<file path="src/rtl/chunk_stream_mover.sv">
// chunk_stream_mover: AXI-Stream <-> LBM BRAM chunk mover (load, hand to solver, unload).
// Optional CHUNK_CHECKSUM_EN adds a running lane-sum of every loaded beat on load_checksum.
module chunk_stream_mover #(
    parameter int ADDR_W = 12,
    parameter int DATA_W = 16,
    parameter int NDIR   = 9
) (
    input  logic                     m00_axis_aclk,
    input  logic                     m00_axis_areset,
    input  logic                     start,
    input  logic [ADDR_W:0]          cfg_chunk_len,
    input  logic                     compute_done,
    input  logic [NDIR*DATA_W-1:0]   s_axis_tdata,
    input  logic                     s_axis_tvalid,
    input  logic                     s_axis_tlast,
    output logic                     s_axis_tready,
    output logic [NDIR*DATA_W-1:0]   m_axis_tdata,
    output logic                     m_axis_tvalid,
    output logic                     m_axis_tlast,
    input  logic                     m_axis_tready,
    output logic                     chunk_transfer_ready,
    output logic                     chunk_compute_ready,
    output logic [ADDR_W-1:0]        DDR_addr,
    output logic                     cache_wen,
    output logic [NDIR*DATA_W-1:0]   cache_data_in,
    input  logic [NDIR*DATA_W-1:0]   cache_data_out,
    output logic                     busy,
    output logic                     err_tlast,
    output logic [DATA_W-1:0]        load_checksum
);
    localparam int BW = NDIR * DATA_W;
    localparam logic [ADDR_W:0] ONE = (ADDR_W + 1)'(1);
    localparam logic [ADDR_W:0] MAX_LEN = {1'b1, {ADDR_W{1'b0}}};

    typedef enum logic [1:0] {IDLE, LOAD, COMPUTE, UNLOAD} state_t;

    state_t          state_q, state_d;
    logic [ADDR_W:0] len_q, len_d, wr_cnt_q, wr_cnt_d, rd_cnt_q, rd_cnt_d;
    logic [BW-1:0]   fifo_q [2];
    logic [BW-1:0]   fifo_d [2];
    logic [1:0]      last_q, last_d, cnt_q, cnt_d;
    logic            ptr_q, ptr_d, infl_q, infl_d, infl_last_q, infl_last_d, err_q, err_d;
    logic            go, wr, last_beat, pop, issue;

    always_comb begin
        go = state_q == IDLE && start && cfg_chunk_len != '0 && cfg_chunk_len <= MAX_LEN;
        wr = state_q == LOAD && s_axis_tvalid;
        last_beat = wr_cnt_q == len_q - ONE;
        m_axis_tvalid = cnt_q != 2'd0;
        m_axis_tdata = fifo_q[ptr_q];
        m_axis_tlast = m_axis_tvalid && last_q[ptr_q];
        pop = m_axis_tvalid && m_axis_tready;
        // Skid FIFO never overflows: reads in flight are counted against the 2 slots.
        issue = state_q == UNLOAD && rd_cnt_q < len_q &&
                ({1'b0, cnt_q} + {2'b0, infl_q}) < (3'd2 + {2'b0, pop});
        s_axis_tready = state_q == LOAD;
        cache_wen = wr;
        cache_data_in = state_q == LOAD ? s_axis_tdata : '0;
        DDR_addr = state_q == LOAD ? wr_cnt_q[ADDR_W-1:0] : issue ? rd_cnt_q[ADDR_W-1:0] : '0;
        chunk_transfer_ready = state_q == LOAD || state_q == UNLOAD;
        chunk_compute_ready = state_q == COMPUTE;
        busy = state_q != IDLE;
        err_tlast = err_q;
    end

    always_comb begin
        state_d = state_q;
        len_d = len_q;
        wr_cnt_d = wr_cnt_q;
        rd_cnt_d = issue ? rd_cnt_q + ONE : rd_cnt_q;
        err_d = err_q;
        fifo_d = fifo_q;
        last_d = last_q;
        infl_d = issue;
        infl_last_d = rd_cnt_q == len_q - ONE;
        ptr_d = ptr_q ^ pop;
        cnt_d = cnt_q + {1'b0, infl_q} - {1'b0, pop};
        if (infl_q) begin
            fifo_d[ptr_q ^ cnt_q[0]] = cache_data_out;
            last_d[ptr_q ^ cnt_q[0]] = infl_last_q;
        end
        case (state_q)
            IDLE: if (go) begin
                state_d = LOAD;
                len_d = cfg_chunk_len;
                wr_cnt_d = '0;
                rd_cnt_d = '0;
                err_d = 1'b0;
            end
            LOAD: if (wr) begin
                wr_cnt_d = wr_cnt_q + ONE;
                err_d = err_q | (s_axis_tlast != last_beat);
                state_d = last_beat ? COMPUTE : LOAD;
            end
            COMPUTE: state_d = compute_done ? UNLOAD : COMPUTE;
            UNLOAD: state_d = pop && m_axis_tlast ? IDLE : UNLOAD;
            default: state_d = IDLE;
        endcase
    end

    always_ff @(posedge m00_axis_aclk or posedge m00_axis_areset) begin
        if (m00_axis_areset) begin
            state_q <= IDLE;
            len_q <= '0;
            wr_cnt_q <= '0;
            rd_cnt_q <= '0;
            err_q <= 1'b0;
            fifo_q <= '{default: '0};
            last_q <= '0;
            cnt_q <= '0;
            ptr_q <= 1'b0;
            infl_q <= 1'b0;
            infl_last_q <= 1'b0;
        end else begin
            state_q <= state_d;
            len_q <= len_d;
            wr_cnt_q <= wr_cnt_d;
            rd_cnt_q <= rd_cnt_d;
            err_q <= err_d;
            fifo_q <= fifo_d;
            last_q <= last_d;
            cnt_q <= cnt_d;
            ptr_q <= ptr_d;
            infl_q <= infl_d;
            infl_last_q <= infl_last_d;
        end
    end

`ifdef CHUNK_CHECKSUM_EN
    logic [DATA_W-1:0] sum_q, sum_d, beat_sum;

    always_comb begin
        beat_sum = '0;
        for (int k = 0; k < NDIR; k++) beat_sum = beat_sum + s_axis_tdata[k*DATA_W +: DATA_W];
        sum_d = go ? '0 : wr ? sum_q + beat_sum : sum_q;
    end

    always_ff @(posedge m00_axis_aclk or posedge m00_axis_areset) begin
        if (m00_axis_areset) sum_q <= '0;
        else sum_q <= sum_d;
    end

    assign load_checksum = sum_q;
`else
    assign load_checksum = '0;
`endif
endmodule
</file>
<file path="config.mk">
export PLATFORM = ihp-sg13g2
export DESIGN_NAME = chunk_stream_mover
export DESIGN_NICKNAME = d
export VERILOG_FILES = /design/src/rtl/chunk_stream_mover.sv
export SDC_FILE = /design/constraint.sdc
export NUM_CORES = 1
export LEC_CHECK = 0
export ABC_CLOCK_PERIOD_IN_PS = 15210
export CAP_MARGIN = 30
export CORE_MARGIN = 20
export CORE_UTILIZATION = 30
export DETAILED_ROUTE_END_ITERATION = 8
export DONT_BUFFER_PORTS = 1
export PLACE_DENSITY = 0.45
export SLEW_MARGIN = 10
export SYNTH_ARGS = -nofsm -noshare
export SYNTH_HDL_FRONTEND = slang
export SYNTH_SLANG_ARGS = --single-unit
</file>
<file path="constraint.sdc">
create_clock -name m00_axis_aclk -period 15.21 [get_ports m00_axis_aclk]
set_input_delay 1.521 -clock m00_axis_aclk [delete_from_list [all_inputs] [get_ports m00_axis_aclk]]
set_output_delay 1.521 -clock m00_axis_aclk [all_outputs]
set_load 0.02 [all_outputs]
</file>
==> impl_metrics.json, run 1 <==
{
  "wl_metal3_mm": 45.5,
  "max_freq_mhz": 232,
  "max_slew_margin": 0.811,
  "crit_chain": "nand2b_1, a21o_1, a221oi_1, o21ai_1, nor2_1, a21o_1",
  "tns_ns": 0,
  "p_sw_w": 0.000885,
  "cp_slowest_stage_delay_ns": 0.40,
  "total_power_w": 0.00345,
  "wl_metal4_mm": 3.49,
  "r2r_slack_ns": 12.38,
  "grt_pass1_vias": 12146,
  "coreArea_sq_um": 102000,
  "die_w_microns": 361,
  "finalWirelength_mm": 86.5,
  "syn_to_final_growth_pct": 8.11,
  "dieArea_sq_um": 130000,
  "leakage_nw": 4520,
  "netlist_instances": 1433,
  "grt_usage": 0.0848,
  "portBuffers": 0,
  "p_comb_frac": 0.250,
  "die-height_microns": 361,
  "hold_class": "reg2reg",
  "critical_path_required_ns": 13.69,
  "taps": 0,
  "netlist.area_leader.share": 0.535,
  "cp-start-kind": "input pin",
  "drtIter0Drc": 473,
  "power.share.switching": 0.256,
  "routedWlPerCell_microns": 56.9,
  "postCtsHoldBufs": 0,
  "cap_violations": 0,
  "root_buffer": "buf_16",
  "synth.largest_area_cell": "dfrbpq_1",
  "pre_cts_slack_ns": 10.85,
  "ys_seq_area_frac": 0.535,
  "ant_nets": 0,
  "fp-row-count": 84,
  "vdd.ir_drop.worst_mv": 0.752,
  "post_cts_resize_count": 0,
  "synth.top_cells.by_area": "dfrbpq_1 (54%), mux2_1 (27%), and2_1 (4.6%), buf_1 (2.2%), buf_2 (1.1%)",
  "rsz0062_at_grt": "no",
  "drc": 0,
  "grt_pass1_wl_mm": 118,
  "yosys_register_bits": 337,
  "setup_viol_count_final": 0,
  "min_period_ns": 4.32,
  "detailed_place_hpwl_mm": 72.3,
  "multi_input_area_sq_um": 12800,
  "nNetsFinal": 1821,
  "cts_buffer_depth": 3,
  "path_class": "in2out",
  "status": "complete, no violations",
  "gp_congestion": 0.832,
  "fin_crit_sh": 0.284,
  "crit_arrival_ns": 2.80,
  "insertion_delay_ns": 0.29,
  "vias": 10865,
  "crit_buf_inv": 0,
  "firstDrtPassIters": 4,
  "syn_area_sq_um": 30800,
  "wl_metal2_mm": 37.1,
  "yosys_warnings": 1,
  "tightest_slew_ns": 0.475,
  "p_int_w": 0.00256,
  "ys_types": 35,
  "syn_avg_cell_area_sq_um": 21.5,
  "cp_max_fo": 7,
  "power_frac_clock": 0.243,
  "path_clk_slew_ns": 0.02,
  "post-cts-setup-buffers": 0,
  "io_pins": 632,
  "drv_fanout": 0,
  "cp_slowest_cell": "nor2_1",
  "cts_sinks": 337,
  "seq_area_sq_um": 16500,
  "setup_ws_ns": 10.89,
  "start_util": 0.303,
  "htree_levels": 3,
  "nFillCells": 6288,
  "gr-total-overflow": 0,
  "viasPerCell": 7.15,
  "slew_viol_final": 0,
  "cts_tree": "done",
  "cp_common_cell": "a21o_1",
  "ys.flop_type": "dfrbpq_1",
  "grt_max_degree": 9,
  "drive_above_1_share": 0.0422,
  "end_kind": "output pin",
  "ys_top_cells_by_count": "mux2_1 (451), dfrbpq_1 (337), and2_1 (155)",
  "yosysMostFrequentCell": "mux2_1",
  "grt_antenna_before_repair": 1,
  "seqPwrFrac": 0.507,
  "cp_top_family": "compound AO/OA/AOI/OAI gates",
  "skew_ns": 0.00665,
  "cts_buffers": 52,
  "hold_viol": 0,
  "pwr_density_cell_nw_per_um2": 104
}
-- placed cells by master (no fill, tap or decap), drive strengths merged, types with 14 or more instances in the layout --
cell	n
buf	221
inv	25
a21o	17
dfrbpq	337
nand3	18
a21oi	17
o21ai	28
nor3	23
nor2	43
nand2	36
nor2b	15
mux2	452
xnor2	14
tielo	16
xor2	17
nand2b	18
and2	155
-- area by class of cell --
class,count,share of cell area
Tie cell,16,0.00348
Clock inverter,1,0.000163
Antenna cell,1,0.000163
Multi-Input combinational cell,919,0.383
Inverter,24,0.00392
Timing Repair Buffer,163,0.0355
Clock buffer,58,0.0789
Sequential cell,337,0.495
-- sequential cells by signal (all words and copies together) (netlist names) --
signal / count
state_q: 2
last_q: 2
ptr_q: 1
wr_cnt_q: 13
infl_last_q: 1
rd_cnt_q: 13
cnt_q: 2
infl_q: 1
fifo_q: 288
err_tlast: 1
len_q: 13
-- per-layer routing --
layer / vias up / GRT usage / share of wire
Metal5: - / 0.00159 / 0.0046
Metal4: 22 / 0.0132 / 0.040
Metal3: 202 / 0.158 / 0.53
Metal2: 5312 / 0.168 / 0.43
Metal1: 5329 / - / -
-- worst paths after layout --
path	from	to	cells after the start
max reg2reg	ptr_q	fifo_q[152]	10
max in group asynchronous	m00_axis_areset	fifo_q[160]	10
min reg2reg	fifo_q[155]	fifo_q[155]	1
min	fifo_q[155]	fifo_q[155]	1
max	m_axis_tready	DDR_addr[6]	6
min in group asynchronous	m00_axis_areset	fifo_q[66]	1
-- metrics by stage --
step	std cells	util	hold slack [ns]	cell area, sq um
2_1_floorplan	1448	-	0.299	31000
3_3_place_gp	1459	0.302	0.308	30700
3_5_place_dp	1459	0.302	0.309	30700
4_1_cts	1518	0.328	0.318	33300
5_1_grt	1519	0.328	0.320	33300
6_report	1519	0.328	0.313	33300
-- power by group through the flow --
stage | Clock [W] | Sequential (W) | Combinational, W
floorplan | 0 | 0.00173 | 0.000715
global placement | 0 | 0.00175 | 0.000879
detailed placement | 0 | 0.00176 | 0.000874
CTS | 0.000846 | 0.00175 | 0.000879
global route | 0.000880 | 0.00178 | 0.000929
finish | 0.000839 | 0.00175 | 0.000864
-- cell families (layout without fill, tap and decap cells) --
| family | count (synthesis) | after routing | share of synthesized area |
|---|---|---|---|
| mux | 452 | 452 | 0.266 |
| simple gates | 363 | 363 | 0.109 |
| flops | 337 | 337 | 0.535 |
| buf+inv | 176 | 246 | 0.0507 |
| compound gates | 73 | 73 | 0.0246 |
| xor+xnor | 31 | 31 | 0.0146 |
| other cells | 1 | 17 | 0.000235 |
(Power assumes the default switching activity.)
==> run 2, diff against run 1 <==
Settings changed: ABC_AREA from default to 1, ABC_CLOCK_PERIOD_IN_PS 15210 to 3600, PLACE_DENSITY 0.45 to 0.46.
Clock period 15.21 ns to 3.6 ns, I/O delays scaled along.
==> run 2 against run 1 <==
Non-clock buffer count up 41. Critical endpoint is now cache_data_in[44]. Sequential cell count unchanged. Design area down 0.13%. Hold slack worse by 0.12 ns. Register-to-register slack worse by 11 ns. First-iteration DRC count up 11%. Sequential share of layout area up 0.062 points. Total power rose to 3.1 times the previous value. Die area down 2.8%. Sequential power rose to 3.0 times the previous value.
==> impl_metrics.json, run 2 <==
{
  "status": "complete, no violations",
  "largest_reg_flops": 288,
  "io_pins": 632,
  "tightest_slew_ns": 0.572,
  "slew_viol_final": 0,
  "cp_top_family": "buffers and inverters",
  "grt-busiest-layer": "Metal2",
  "vias": 12773,
  "yosys_warnings": 1,
  "hold_class": "in2reg",
  "drv_fanout": 0,
  "coreArea_sq_um": 97700,
  "netlist_instances": 1815,
  "max_slew_margin": 0.772,
  "r2r_slack_ns": 1.46,
  "drtIter0Drc": 527,
  "tns_ns": 0,
  "timing.rr.end": "err_tlast",
  "cp_max_fo": 8,
  "hold_depth": 2,
  "cts_buffers": 52,
  "die_w_microns": 356,
  "cts_buffer_depth": 3,
  "gp_congestion": 0.845,
  "p_sw_w": 0.00267,
  "cts_sinks": 337,
  "root_buffer": "buf_16",
  "end_kind": "output pin",
  "synth.top_cells.by_area": "dfrbpq_1 (55%), mux2_1 (8.9%), a21oi_1 (5.2%), o21ai_1 (4.9%), nor2_1 (4.9%)",
  "total_power_w": 0.0107,
  "nNetsFinal": 2273,
  "pwr_density_cell_nw_per_um2": 322,
  "routedWlPerCell_microns": 44.7,
  "hold_end": "len_q[0]",
  "hold_viol": 0,
  "cp_common_cell": "buf_1",
  "cp_slowest_cell": "dfrbpq_1",
  "detailed_place_hpwl_mm": 75.0,
  "grt_antenna_before_repair": 7,
  "r2r_cells": 16,
  "max_freq_mhz": 318,
  "cp-start-kind": "flip-flop",
  "wl_metal2_mm": 38.1,
  "power_frac_clock": 0.329,
  "viasPerCell": 6.46,
  "path_class": "reg2out",
  "start_util": 0.306,
  "grt_max_degree": 9,
  "yosys_register_bits": 337,
  "ys_top_cells_by_count": "dfrbpq_1 (337), nor2_1 (203), nand2_1 (201)",
  "dieArea_sq_um": 126000,
  "yosysMostFrequentCell": "dfrbpq_1",
  "cp_slowest_stage_delay_ns": 0.26,
  "postCtsHoldBufs": 0,
  "ys_types": 32,
  "taps": 0,
  "finalWirelength_mm": 88.3,
  "grt_pass1_wl_mm": 121,
  "grt_pass1_vias": 13455,
  "power.share.switching": 0.249,
  "drive_above_1_share": 0.0421,
  "portBuffers": 0,
  "layout_common_cells": "dfrbpq_1 (337), nor2_1 (203), nand2_1 (201), inv_1 (199), buf_1 (196)",
  "synth.largest_area_cell": "dfrbpq_1",
  "syn_to_final_growth_pct": 11.5,
  "hold_ws_ns": 0.192,
  "p_comb_frac": 0.189,
  "r2r-start": "len_q[0]",
  "path_clk_slew_ns": 0.03,
  "grt_usage": 0.0884,
  "crit_arrival_ns": 2.78,
  "firstDrtPassIters": 5,
  "drc": 0,
  "crit_chain": "inv_1, nor2_1, inv_1, buf_4, buf_16, buf_8, buf_2, buf_1, buf_1, buf_1, buf_1, buf_1, buf_1, buf_1, buf_1, nor2b_1",
  "gr-total-overflow": 0,
  "ant_nets": 0,
  "wl_metal3_mm": 46.3,
  "min_period_ns": 3.14,
  "layout_commonest_cell": "dfrbpq_1",
  "largest_register": "fifo_q",
  "cts_tree": "done",
  "ys_seq_area_frac": 0.553,
  "rsz0062_at_grt": "no",
  "setup_viol_count_final": 0,
  "fp-row-count": 82,
  "vdd.ir_drop.worst_mv": 4.52,
  "syn_area_sq_um": 29900,
  "grt_use_metal2": 0.171,
  "skew_ns": 0.00727,
  "critical_path_required_ns": 3.24,
  "hp-start": "cfg_chunk_len[0]",
  "grtUsagemetal3": 0.165,
  "crit_buf_inv": 14,
  "insertion_delay_ns": 0.28,
  "htree_levels": 3,
  "post-cts-setup-buffers": 0,
  "fin_crit_sh": 0.873,
  "seqPwrFrac": 0.482,
  "wl_metal4_mm": 3.80,
  "die-height_microns": 356,
  "p_int_w": 0.00806,
  "use_metal4": 0.0173,
  "leakage_nw": 4220,
  "cap_violations": 0,
  "ys.flop_type": "dfrbpq_1",
  "post_cts_resize_count": 0,
  "netlist.area_leader.share": 0.553,
  "syn_avg_cell_area_sq_um": 16.5
}
## run 2: worst max path at each step
stage,from,endpoint,slack [ns],cells past startpoint
after floorplan,m00_axis_areset,cnt_q[0],0.17,1
after global placement,state_q[0],cache_data_in[49],0.90,16
after detailed placement,state_q[0],cache_data_in[44],0.81,16
after CTS,state_q[0],cache_data_in[44],0.45,16
after global routing,state_q[0],cache_data_in[44],0.24,16
final,state_q[0],cache_data_in[44],0.46,16
## run 2: layout make-up
type	count	area [sq um]
fillers	6289	64400
flip-flops and latches	337	16500
multi-input cells	1153	11400
clock buffers	58	2630
repair buffers	204	1550
inverters	201	1100
tie cells	16	116
diodes	7	38.1
clock inverters	1	5.44
## run 2: power by group through the flow
stage / logic [W] / clock network [W] / registers [W]
floorplan: 0.00154 / 0 / 0.00519
global placement: 0.00202 / 0 / 0.00521
detailed placement: 0.00202 / 0 / 0.00521
CTS: 0.00203 / 0.00358 / 0.00517
global route: 0.00219 / 0.00372 / 0.00519
finish: 0.00203 / 0.00353 / 0.00517
## run 2: cells by family after synthesis
family,share of synthesized area
compound gates,0.105
xor+xnor,0.0165
buf+inv,0.0672
flops,0.553
mux,0.0893
other cells,0.000243
simple gates,0.169
## run 2: worst register-to-register path: stages, from the launching register on
cell and delay, ns:
dfrbpq_1 0.23, nor2_2 0.13, nand4_1 0.24, nor2_2 0.13
nand2_2 0.09, nor2_2 0.09, inv_2 0.04, nor2_2 0.08
nand2_2 0.09, nor2_2 0.12, nand2_2 0.07, xnor2_1 0.11
nor4_2 0.15, nand3_1 0.22, nand2b_1 0.08, nand3_1 0.09
a21oi_2 0.07
## run 2: per-layer routing
layer	vias up	part of all wire
Metal1	6377	-
Metal5	-	0.00098
Metal2	6162	0.43
Metal3	226	0.52
Metal4	8	0.043
## run 2: through the flow
| step | util | area, sq um | worst slack, ns | instances |
|---|---|---|---|---|
| after floorplan | - | 30000 | 0.168 | 1830 |
| after global placement | 0.313 | 30600 | 0.898 | 1911 |
| after detailed placement | 0.313 | 30600 | 0.805 | 1911 |
| after CTS | 0.340 | 33300 | 0.453 | 1970 |
| after global routing | 0.341 | 33300 | 0.239 | 1977 |
| final | 0.341 | 33300 | 0.458 | 1977 |
==> run 3, diff against run 2 <==
Settings changed: CORE_ASPECT_RATIO from default to 1.1.
==> run 3 against run 2 <==
Sequential cell count is the same. Routed wire length barely moved. Design area rose by 0.54%. Register-to-register slack barely moved. Global-route usage rose by 0.067 points. Combinational power grew 5%. Critical path depth grew 4.
==> impl_metrics.json, run 3 (synthesis gave the netlist of run 2 again) <==
{
  "timing.rr.end": "wr_cnt_q[8]",
  "drtIter0Drc": 592,
  "top_layer_used": "Metal5",
  "skew_ns": 0.00653,
  "insertion_delay_ns": 0.28,
  "drc": 0,
  "fin_crit_sh": 0.931,
  "pwr_density_cell_nw_per_um2": 323,
  "r2r_cells": 16,
  "largest_reg_flops": 288,
  "min_period_ns": 3.35,
  "nNetsFinal": 2271,
  "path_clk_slew_ns": 0.03,
  "cts_tree": "done",
  "post_cts_resize_count": 0,
  "end_kind": "output pin",
  "dieArea_sq_um": 126000,
  "cts_buffer_depth": 3,
  "io_pins": 632,
  "tightest_slew_ns": 0.670,
  "rsz0062_at_grt": "no",
  "grt_pass1_wl_mm": 122,
  "setup_viol_count_final": 0,
  "firstDrtPassIters": 4,
  "die_w_microns": 341,
  "cts_sinks": 337,
  "status": "complete, no violations",
  "grt_usage": 0.0891,
  "cap_violations": 0,
  "grt_antenna_before_repair": 10,
  "nFillCells": 6256,
  "r2r_slack_ns": 1.46,
  "portBuffers": 0,
  "largest_register": "fifo_q",
  "layout_common_cells": "dfrbpq_1 (337), nor2_1 (203), nand2_1 (201), inv_1 (199), buf_1 (188)",
  "htree_levels": 3,
  "viasPerCell": 6.44,
  "postCtsHoldBufs": 0,
  "syn_to_final_growth_pct": 12.1,
  "tns_ns": 0,
  "crit_arrival_ns": 2.99,
  "max_slew_margin": 0.733,
  "cts_buffers": 52,
  "hold_depth": 2,
  "wl_metal2_mm": 37.5,
  "post-cts-setup-buffers": 0,
  "slew_viol_final": 0,
  "wl_metal3_mm": 43.6,
  "grt_pass1_vias": 13348,
  "detailed_place_hpwl_mm": 74.3,
  "gp_congestion": 1.01,
  "leakage_nw": 4210,
  "layout_commonest_cell": "dfrbpq_1",
  "place_area_sq_um": 30800,
  "drive_above_1_share": 0.0452,
  "wl_metal4_mm": 7.13,
  "finalWirelength_mm": 88.3,
  "path_class": "reg2out",
  "critical_path_required_ns": 3.24,
  "hold_class": "in2reg",
  "hold_end": "fifo_q[143]",
  "routedWlPerCell_microns": 44.7,
  "grt_max_degree": 9,
  "fp-row-count": 86,
  "drv_fanout": 0,
  "die-height_microns": 371,
  "cp_max_fo": 8,
  "root_buffer": "buf_16",
  "vias": 12738,
  "ant_nets": 0,
  "hold_viol": 0,
  "post-route-cell-area_sq_um": 33500,
  "vdd.ir_drop.worst_mv": 3.48,
  "start_util": 0.306,
  "hp-start": "cache_data_out[143]",
  "max_freq_mhz": 298,
  "taps": 0,
  "cp-start-kind": "flip-flop",
  "coreArea_sq_um": 97700,
  "r2r-start": "state_q[0]",
  "gr-total-overflow": 0
}
## run 3: cell count changes in the layout (fill, tap and decap cells not counted), sizes merged
cell       change
antennanp      +2
buf            -2
## run 3: final cells by class
cell class / instances / area [sq um] / share of cell area
flip-flops and latches: 337 / 16500 / 0.493
multi-input cells: 1153 / 11400 / 0.339
clock buffers: 58 / 2630 / 0.0786
repair buffers: 202 / 1720 / 0.0514
inverters: 201 / 1100 / 0.0328
tie cells: 16 / 116 / 0.00347
diodes: 9 / 49.0 / 0.00146
clock inverters: 1 / 5.44 / 0.000163
## run 3: where the power goes
part | total, W | switching, W | internal (W)
combinational | 0.00213 | 0.00138 | 0.000750
clock | 0.00352 | 0.00117 | 0.00234
sequential | 0.00517 | 0.000138 | 0.00503
## run 3: metal layers
layer	up-vias	global-route usage
Metal1	6385	-
Metal2	6059	0.177
Metal3	284	0.155
Metal4	10	0.0297
Metal5	-	0
## run 3: worst max-delay path: stages, from the launching register on
cell	delay, ns
dfrbpq_1	0.35
inv_1	0.12
nor2_1	0.11
inv_1	0.10
buf_4	0.13
buf_16	0.09
buf_16	0.07
buf_16	0.07
buf_16	0.07
buf_16	0.07
buf_8	0.08
buf_8	0.08
buf_8	0.08
buf_2	0.10
buf_1	0.14
buf_1	0.16
buf_1	0.16
buf_1	0.16
buf_1	0.16
buf_1	0.15
nor2b_1	0.22
## run 3: per-stage QoR
step / worst slack [ns] / std cells / total power [W] / utilization / hold slack (ns)
3_5_place_dp: 0.654 / 1909 / 0.00732 / 0.315 / 0.267
6_report: 0.249 / 1977 / 0.0108 / 0.343 / 0.182
5_1_grt: 0.0747 / 1977 / 0.0112 / 0.343 / 0.135
3_3_place_gp: 0.716 / 1909 / 0.00731 / 0.315 / 0.263
2_1_floorplan: 0.168 / 1830 / 0.00673 / - / 0.247
4_1_cts: 0.294 / 1968 / 0.0109 / 0.342 / 0.127
## run 3: worst max-delay path by stage
| stage | from | endpoint | depth (start not counted) | slack (ns) |
|---|---|---|---|---|
| after floorplan | m00_axis_areset | cnt_q[0] | 1 | 0.17 |
| after global placement | state_q[0] | cache_data_in[112] | 20 | 0.72 |
| after detailed placement | state_q[0] | cache_data_in[42] | 20 | 0.65 |
| after CTS | state_q[0] | cache_data_in[42] | 20 | 0.29 |
| after global routing | state_q[0] | cache_data_in[33] | 20 | 0.07 |
| final | state_q[0] | cache_data_in[39] | 20 | 0.25 |
